`src/rtl/iob_wishbone2iob_reg.sv`:
```
// Registered Wishbone-classic slave to IOb-native master bridge.
// One outstanding request; registered ack/err; optional watchdog.
//
// Optional feature macro: WB2IOB_TIMEOUT_EN (watchdog on unanswered REQ).
//
// Ports:
//   clk_i, rst_n_i           : clock, synchronous active-low reset
//   wb_adr_i .. wb_dat_i     : Wishbone request (slave side)
//   wb_ack_o, wb_err_o       : single-cycle registered termination
//   wb_dat_o                 : registered read data
//   valid_o, addr_o, wdata_o : IOb request (registered, frozen in REQ)
//   wstrb_o, sel_o           : write strobes (0 on reads), byte selects
//   rdata_i, ready_i, err_i  : IOb response; err_i qualified by ready_i
module iob_wishbone2iob_reg #(
   parameter int ADDR_W  = 32,
   parameter int DATA_W  = 32,
   parameter int TIMEOUT = 256
) (
   input  logic                clk_i,
   input  logic                rst_n_i,
   input  logic [ADDR_W-1:0]   wb_adr_i,
   input  logic [DATA_W/8-1:0] wb_sel_i,
   input  logic                wb_we_i,
   input  logic                wb_cyc_i,
   input  logic                wb_stb_i,
   input  logic [DATA_W-1:0]   wb_dat_i,
   output logic                wb_ack_o,
   output logic                wb_err_o,
   output logic [DATA_W-1:0]   wb_dat_o,
   output logic                valid_o,
   output logic [ADDR_W-1:0]   addr_o,
   output logic [DATA_W-1:0]   wdata_o,
   output logic [DATA_W/8-1:0] wstrb_o,
   output logic [DATA_W/8-1:0] sel_o,
   input  logic [DATA_W-1:0]   rdata_i,
   input  logic                ready_i,
   input  logic                err_i
);

   typedef enum logic [1:0] {
      S_IDLE,
      S_REQ,
      S_RESP
   } state_t;

   state_t r_state;
   logic   r_abort;
   logic   r_we;
   logic   w_abort;
   logic   w_expire;

   // A cycle with cyc low counts toward abort in that same cycle.
   assign w_abort = r_abort | ~wb_cyc_i;

`ifdef WB2IOB_TIMEOUT_EN
   localparam int CNT_W = $clog2(TIMEOUT + 1);

   logic [CNT_W-1:0] r_cnt;

   // Expiry fires on the TIMEOUT-th consecutive unanswered REQ cycle.
   assign w_expire = (r_state == S_REQ)
                   & (r_cnt == CNT_W'(TIMEOUT - 1));

   always_ff @(posedge clk_i) begin
      if (!rst_n_i) begin
         r_cnt <= '0;
      end else if (r_state != S_REQ) begin
         r_cnt <= '0;
      end else if (!ready_i) begin
         r_cnt <= r_cnt + CNT_W'(1);
      end
   end
`else
   logic w_unused_tmo;

   assign w_unused_tmo = (TIMEOUT > 1);
   assign w_expire     = 1'b0;
`endif

   // ack/err are registered on the edge that enters RESP, so they
   // are high exactly during the single RESP cycle.
   always_ff @(posedge clk_i) begin
      if (!rst_n_i) begin
         r_state  <= S_IDLE;
         r_abort  <= 1'b0;
         r_we     <= 1'b0;
         wb_ack_o <= 1'b0;
         wb_err_o <= 1'b0;
         wb_dat_o <= '0;
         valid_o  <= 1'b0;
         addr_o   <= '0;
         wdata_o  <= '0;
         wstrb_o  <= '0;
         sel_o    <= '0;
      end else begin
         wb_ack_o <= 1'b0;
         wb_err_o <= 1'b0;
         unique case (r_state)
            S_IDLE: begin
               if (wb_cyc_i & wb_stb_i) begin
                  addr_o  <= wb_adr_i;
                  wdata_o <= wb_dat_i;
                  sel_o   <= wb_sel_i;
                  wstrb_o <= wb_we_i ? wb_sel_i : '0;
                  r_we    <= wb_we_i;
                  r_abort <= 1'b0;
                  valid_o <= 1'b1;
                  r_state <= S_REQ;
               end
            end
            S_REQ: begin
               r_abort <= w_abort;
               if (ready_i) begin
                  valid_o <= 1'b0;
                  if (!r_we) begin
                     wb_dat_o <= rdata_i;
                  end
                  if (w_abort) begin
                     r_state <= S_IDLE;
                  end else begin
                     wb_ack_o <= ~err_i;
                     wb_err_o <= err_i;
                     r_state  <= S_RESP;
                  end
               end else if (w_expire) begin
                  valid_o <= 1'b0;
                  if (w_abort) begin
                     r_state <= S_IDLE;
                  end else begin
                     wb_err_o <= 1'b1;
                     r_state  <= S_RESP;
                  end
               end
            end
            S_RESP: begin
               r_state <= S_IDLE;
            end
            default: begin
               r_state <= S_IDLE;
            end
         endcase
      end
   end

endmodule

```
`config.mk`:
```
export PLATFORM = ihp-sg13g2
export DESIGN_NAME = iob_wishbone2iob_reg
export DESIGN_NICKNAME = d
export VERILOG_FILES = /design/src/rtl/iob_wishbone2iob_reg.sv
export SDC_FILE = /design/constraint.sdc
export NUM_CORES = 1
export LEC_CHECK = 0
export BUFFER_PORTS_ARGS = -buffer_cell sg13g2_buf_4
export CAP_MARGIN = 40
export CORE_MARGIN = 20
export CORE_UTILIZATION = 45
export DETAILED_ROUTE_END_ITERATION = 12
export GPL_TIMING_DRIVEN = 0
export PLACE_DENSITY = 0.87
export SYNTH_ARGS = -nofsm -noshare
export SYNTH_HDL_FRONTEND = slang
export SYNTH_SLANG_ARGS = --single-unit
```
`constraint.sdc`:
```
create_clock -name clk_i -period 1 [get_ports clk_i]
set_clock_uncertainty 0.15 [all_clocks]
set_input_delay 0.2 -clock clk_i [delete_from_list [all_inputs] [get_ports clk_i]]
set_output_delay 0.2 -clock clk_i [all_outputs]
set_load 0.01 [all_outputs]
```
==> flow_metrics.tcl, run 1 <==
set metrics [dict create \
    status "finished, violations left" \
    violations "fanout limit, setup timing" \
    cpMaxStageDelayCell "dfrbpq_2" \
    power.total_mw 11.6 \
    drv_fanout 1 \
    period_needed_ns 1.27 \
    crit_family "buffers and inverters" \
    post_drt_wl_per_cell_um 29.1 \
    start_kind "flip-flop" \
    initial_utilization_pct 46.4 \
    finalMaxSlewViolations 0 \
    gp_congestion 0.596 \
    slowest_delay_ns 0.18 \
    die_h_um 188 \
    ant_nets 0 \
    max_freq_ghz 0.790 \
    worstMarginPinSlew_ns 0.219 \
    dr.pass1.iters 4 \
    portBuffers 212 \
    pin_count 214 \
    r2r_cells 9 \
    r2r-start "r_state[1]" \
    fin_area_sq_um 17700 \
    multi_input_area_sq_um 3870 \
    dpl.hpwl_um 20700 \
    grt_pass1_wl_um 46300 \
    coreArea_sq_um 21200 \
    tapCellCount 0 \
    num_rows 38 \
    drive_gt1_share_pct 28.7 \
    finalSetupTns_ns -19.83 \
    reg2reg_slack_ns -0.27 \
    cts-root-buf "buf_8" \
    dieArea_sq_um 35200 \
    viasPerCell 5.40 \
    relSlewSlack_pct 91.3 \
    overflow 0 \
    path_max_fanout 8 \
    path_class "reg -> reg" \
    synth_area_per_cell_sq_um 17.2 \
    cp.arrival_ns 1.28 \
    antenna_found_initial 0 \
    cts-htree-levels 4 \
    nNetsFinal 1183 \
    final-setup-viol-count 107 \
    clkTransAtPathRegs_ns 0.03 \
    drc 0 \
    dr.first_iter.drc_count 358 \
    hold_viol 0 \
    yosys.area.top_type_share_pct 55.4 \
    ys_ff_latch 111 \
    syn_inst 572 \
    cts_buffers 17 \
    nFillCells 676 \
    synth-seq-area-share_pct 55.4 \
    routed_wl_um 31300 \
    setup_ws_ns -0.266 \
    clock_latency_ns 0.29 \
    crit_path_end_kind "flip-flop" \
    synth_area_leaders "dfrbpq_1 (55%), o21ai_1 (14%), and2_1 (13%), mux2_1 (5.9%), nand2_1 (5.3%)" \
    fp.dieW_um 188 \
    post-route-util_pct 83.6 \
    r2r-end "valid_o" \
    ys_types 20 \
    grt_pass1_vias 5888 \
    vias 5807 \
    clkSinkCount 111 \
    stdcell_count 1075 \
    synth_area_sq_um 9810 \
    maxCapViolations 0 \
    p_leak_nw 440 \
    areaGrowthSynthToFinish_pct 80.2 \
    required_ns 1.02 \
    clockBufferDepth 2 \
    holdPathStages 3 \
    dp.cells 944 \
    yosysWarnings 1 \
    path_cells "nand3b_1 > buf_2 > or2_2 > buf_16 > buf_16 > buf_16 > buf_16 > buf_1 > a21oi_2" \
    yosys.area.top_type "dfrbpq_1" \
    cts_tree "done" \
    crit_top_cell "buf_16" \
    path_buf_inv 6 \
    vdd_ir_drop_max_v 0.00606 \
    hold_start "rdata_i[2]" \
    hp-class "in -> reg" \
    antenna_cells 0 \
    power_per_cell_area_nw_per_um2 655 \
    grtUsageTotal_pct 11.8 \
    rsz0062_at_grt "yes" \
    place_area_sq_um 14300 \
    regArea_sq_um 5450 \
    grt_max_degree 17 \
    min_period_over_period_pct 127 \
    min_to "wb_dat_o[2]" \
]
-- worst max path at each step --
stage | from | endpoint | slack [ns] | cells past startpoint
2_1_floorplan | r_state[0] | wb_dat_o[0] | -0.11 | 5
3_3_place_gp | ready_i | wb_dat_o[22] | -0.25 | 5
3_5_place_dp | wb_cyc_i | wdata_o[17] | -0.76 | 10
4_1_cts | r_state[1] | wdata_o[17] | -0.25 | 8
5_1_grt | r_state[1] | addr_o[27] | -0.31 | 8
6_report | r_state[1] | valid_o | -0.27 | 9
-- synth_stat cells --
cell type and n:
o21ai_1 147, and2_1 138, dfrbpq_1 111, nand2_1 71, buf_1 32, mux2_1 32
buf_2 12, buf_4 6, buf_8 4, nand3_1 4, a21oi_1 3, nand3b_1 2
nor2_1 2, nor2b_1 2, inv_1 1, nand2b_1 1, nor2_2 1, nor3_1 1
or2_1 1, tiehi 1
-- tightest hold or removal path: stages --
cell and delay [ns]:
buf_4 0.05, and2_1 0.06, mux2_1 0.10
-- per-layer routing --
metal | up-vias | part of all wire, % | wire (um) | global-route usage [%]
Metal5 | - | 0.061 | 19 | 0
Metal3 | 214 | 41 | 12800 | 16.8
Metal1 | 2889 | - | - | -
Metal4 | 4 | 4.1 | 1300 | 0.542
Metal2 | 2700 | 55 | 17300 | 31.6
-- power by group --
group          total (mW)  internal [mW]  switching (mW)
sequential           6.30           6.23          0.0638
combinational        1.60          0.977           0.621
clock                3.69           2.40            1.30
-- stage by stage --
step                worst slack (ns)  hold slack (ns)
detailed placement            -0.761            0.138
floorplan                     -0.106            0.103
finish                        -0.266           0.0121
global placement              -0.253            0.137
CTS                           -0.251         0.000282
global route                  -0.312         0.000556
-- layout by cell type, fill, tap and decap left out --
master,netlist,layout
dlygate4sd3_1,0,92
nand2_1,71,71
dfrbpq_1,111,107
or2_2,0,1
buf_2,12,18
nand3b_1,2,2
nor2b_1,2,2
nor3_2,0,1
nor2_1,2,2
mux2_1,32,32
o21ai_1,147,147
nor2_2,1,1
a21oi_2,0,3
buf_1,32,56
buf_4,6,217
inv_1,1,2
buf_8,4,24
and2_1,138,138
tiehi,1,111
nand3_1,4,4
dfrbpq_2,0,4
buf_16,0,39
nand2b_1,1,1
-- registers in the layout, indices dropped and copies added (netlist names) --
register	count
addr_o	32
r_abort	1
r_state	2
r_we	1
sel_o	4
valid_o	1
wb_ack_o	1
wb_dat_o	32
wb_err_o	1
wdata_o	32
wstrb_o	4
-- logic make-up (layout without fill, tap and decap cells) --
| logic type | count (synthesis) | after routing | synth area share (%) |
|---|---|---|---|
| multiplexers | 32 | 32 | 5.92 |
| other | 1 | 111 | 0.0740 |
| AO/OA/AOI/OAI | 150 | 150 | 13.9 |
| flip-flops | 111 | 111 | 55.4 |
| AND/OR/NAND/NOR | 223 | 223 | 19.4 |
| buffers and inverters | 55 | 448 | 5.38 |
-- area by class of cell --
type | count | share of cell area (%)
Timing Repair Buffer | 378 | 33.5
Sequential cell | 111 | 30.8
Multi-Input combinational cell | 405 | 21.9
Buffer | 51 | 5.01
Tie cell | 111 | 4.56
Clock buffer | 17 | 4.24
Clock inverter | 1 | 0.0308
Inverter | 1 | 0.0308
-- what timing repair did --
action,CTS,global route
setup buffers,21,8
pin swaps,20,19
resized for setup,107,25
setup endpoints to repair,109,114
endpoints found under the hold margin,95,2
hold buffers,90,2
Power figures use the tool's default switching activity.
==> run 2: changes to the inputs <==
--- a/config.mk
+++ b/config.mk
@@ -11,7 +11,7 @@
 export CORE_UTILIZATION = 45
 export DETAILED_ROUTE_END_ITERATION = 12
 export GPL_TIMING_DRIVEN = 0
-export PLACE_DENSITY = 0.87
+export PLACE_DENSITY = 0.84
 export SYNTH_ARGS = -nofsm -noshare
 export SYNTH_HDL_FRONTEND = slang
 export SYNTH_SLANG_ARGS = --single-unit
==> constraint.sdc (replaced) <==
create_clock -name clk_i -period 1.4 [get_ports clk_i]
set_clock_uncertainty 0.15 [all_clocks]
set_input_delay 0.28 -clock clk_i [delete_from_list [all_inputs] [get_ports clk_i]]
set_output_delay 0.28 -clock clk_i [all_outputs]
set_load 0.01 [all_outputs]
==> run 2 against run 1 <==
The run ends with fanout limit unresolved. Cell count down 6.7%. Non-clock buffer count down 72. Die area unchanged. Total power is 32% lower. Largest power group unchanged. Via count is 13% lower. Sequential share of layout area grew 4.2 points. Global-route usage shrank 2.0 points.
==> flow_metrics.tcl, run 2 (same netlist as run 1, synthesis figures left out) <==
set metrics [dict create \
    drive_gt1_share_pct 26.7 \
    portBuffers 212 \
    setup_ws_ns 0.0754 \
    dieArea_sq_um 35200 \
    start_kind "flip-flop" \
    tapCellCount 0 \
    required_ns 1.40 \
    post-route-util_pct 73.4 \
    dr.pass1.iters 4 \
    relSlewSlack_pct 90.2 \
    place_area_sq_um 14100 \
    grt_pass1_wl_um 39000 \
    dpl.hpwl_um 20500 \
    num_rows 38 \
    drc 0 \
    stdcell_count 1003 \
    areaGrowthSynthToFinish_pct 58.3 \
    clkSinkCount 111 \
    clockBufferDepth 2 \
    path_class "reg -> reg" \
    cp.arrival_ns 1.33 \
    dp.cells 944 \
    cts-root-buf "buf_8" \
    routed_wl_um 25900 \
    nFillCells 944 \
    post_drt_wl_per_cell_um 25.8 \
    overflow 0 \
    cts-htree-levels 4 \
    path_max_fanout 8 \
    vdd_ir_drop_max_v 0.00824 \
    top_regs "addr_o x32, wb_dat_o x32, wdata_o x32" \
    grtUsageTotal_pct 9.77 \
    antenna_cells 0 \
    initial_utilization_pct 46.4 \
    hold_viol 0 \
    violations "fanout limit" \
    power_per_cell_area_nw_per_um2 510 \
    ant_nets 0 \
    p_leak_nw 496 \
    worstMarginPinSlew_ns 0.246 \
    drv_fanout 1 \
    clkTransAtPathRegs_ns 0.03 \
    mostFrequentLayoutCell "buf_4" \
    grt_max_degree 17 \
    dr.first_iter.drc_count 177 \
    cts_buffers 17 \
    max_freq_ghz 0.755 \
    maxCapViolations 0 \
    gp_congestion 0.604 \
    antenna_found_initial 0 \
    worst_hold_slack_ns 0.0121 \
    min_period_over_period_pct 94.6 \
    rsz0062_at_grt "no" \
    nNetsFinal 1111 \
    timing.critical_path.from "r_state[1]" \
    r2r-start "r_state[1]" \
    viasPerCell 5.03 \
    status "finished, violations left" \
    grt_pass1_vias 5357 \
    period_needed_ns 1.32 \
    hp-class "in -> reg" \
    coreArea_sq_um 21200 \
    finalMaxSlewViolations 0 \
    final-setup-viol-count 0 \
    vias 5042 \
    final_cell_mix "buf_4 (223), o21ai_1 (147), and2_1 (138), tiehi (111), dfrbpq_1 (110)" \
    die_h_um 188 \
    place_ws_ns -0.327 \
    pin_count 214 \
    fin_area_sq_um 15500 \
    fp.dieW_um 188 \
    hold_start "wb_adr_i[1]" \
    clock_latency_ns 0.29 \
    cts_tree "done" \
    crit_path_end_kind "flip-flop" \
]
[run 2: cell types whose count changed in the layout (fill, tap and decap cells not counted), moves of 2 or more]
cell           previous run  this run
dlygate4sd3_1            92        38
buf_16                   39        16
buf_8                    24         7
buf_1                    56        70
buf_4                   217       223
a21oi_1                   0         3
a21oi_2                   3         0
dfrbpq_1                107       110
dfrbpq_2                  4         1
buf_2                    18        20
[run 2: per-layer routing]
metal | up-vias | wire, um | global-route usage (%)
Metal5 | - | 0 | 0
Metal4 | 0 | 367 | 0
Metal3 | 67 | 11800 | 15.9
Metal2 | 2241 | 13700 | 24.1
Metal1 | 2734 | - | -
[run 2: final cells by class]
type / instances / area [sq um] / area share (%)
Sequential cell: 111 / 5440 / 35.0
Inverter: 1 / 5.44 / 0.0350
Tie cell: 111 / 806 / 5.19
Timing Repair Buffer: 303 / 4160 / 26.8
Clock inverter: 1 / 5.44 / 0.0350
Multi-Input combinational cell: 405 / 3840 / 24.7
Buffer: 54 / 524 / 3.38
Clock buffer: 17 / 749 / 4.82
[run 2: metrics by stage]
stage | setup TNS [ns] | total power [mW]
floorplan | 0 | 4.83
global placement | 0 | 5.22
detailed placement | -20.17 | 5.27
CTS | 0 | 7.95
global route | 0 | 8.12
finish | 0 | 7.92
[run 2: path summary, 6_finish.rpt]
check / slack (ns) / end / cells past startpoint
hold reg to reg: 0.16 / valid_o / 2
setup reg to reg: 0.08 / addr_o[12] / 8
setup / recovery: 0.08 / addr_o[12] / 8
hold / removal: 0.01 / addr_o[1] / 3
[run 2: where the power goes]
group | internal (mW) | switching, mW
Combinational | 0.465 | 0.365
Clock | 1.71 | 0.891
Sequential | 4.45 | 0.0418
[run 2: timing repair]
action,in CTS,in global routing
endpoints found under the hold margin,37,2
gates resized for setup,8,14
setup buffers,1,2
setup endpoints to repair,76,76
hold buffers,36,2
pin swaps,1,0
[run 2: worst max-delay path: stages, from the launching register on]
cell and delay, ns:
dfrbpq_2 0.19, nand3b_1 0.10, buf_2 0.10, or2_1 0.10, buf_1 0.08, buf_4 0.10
buf_4 0.08, buf_1 0.15, o21ai_1 0.14
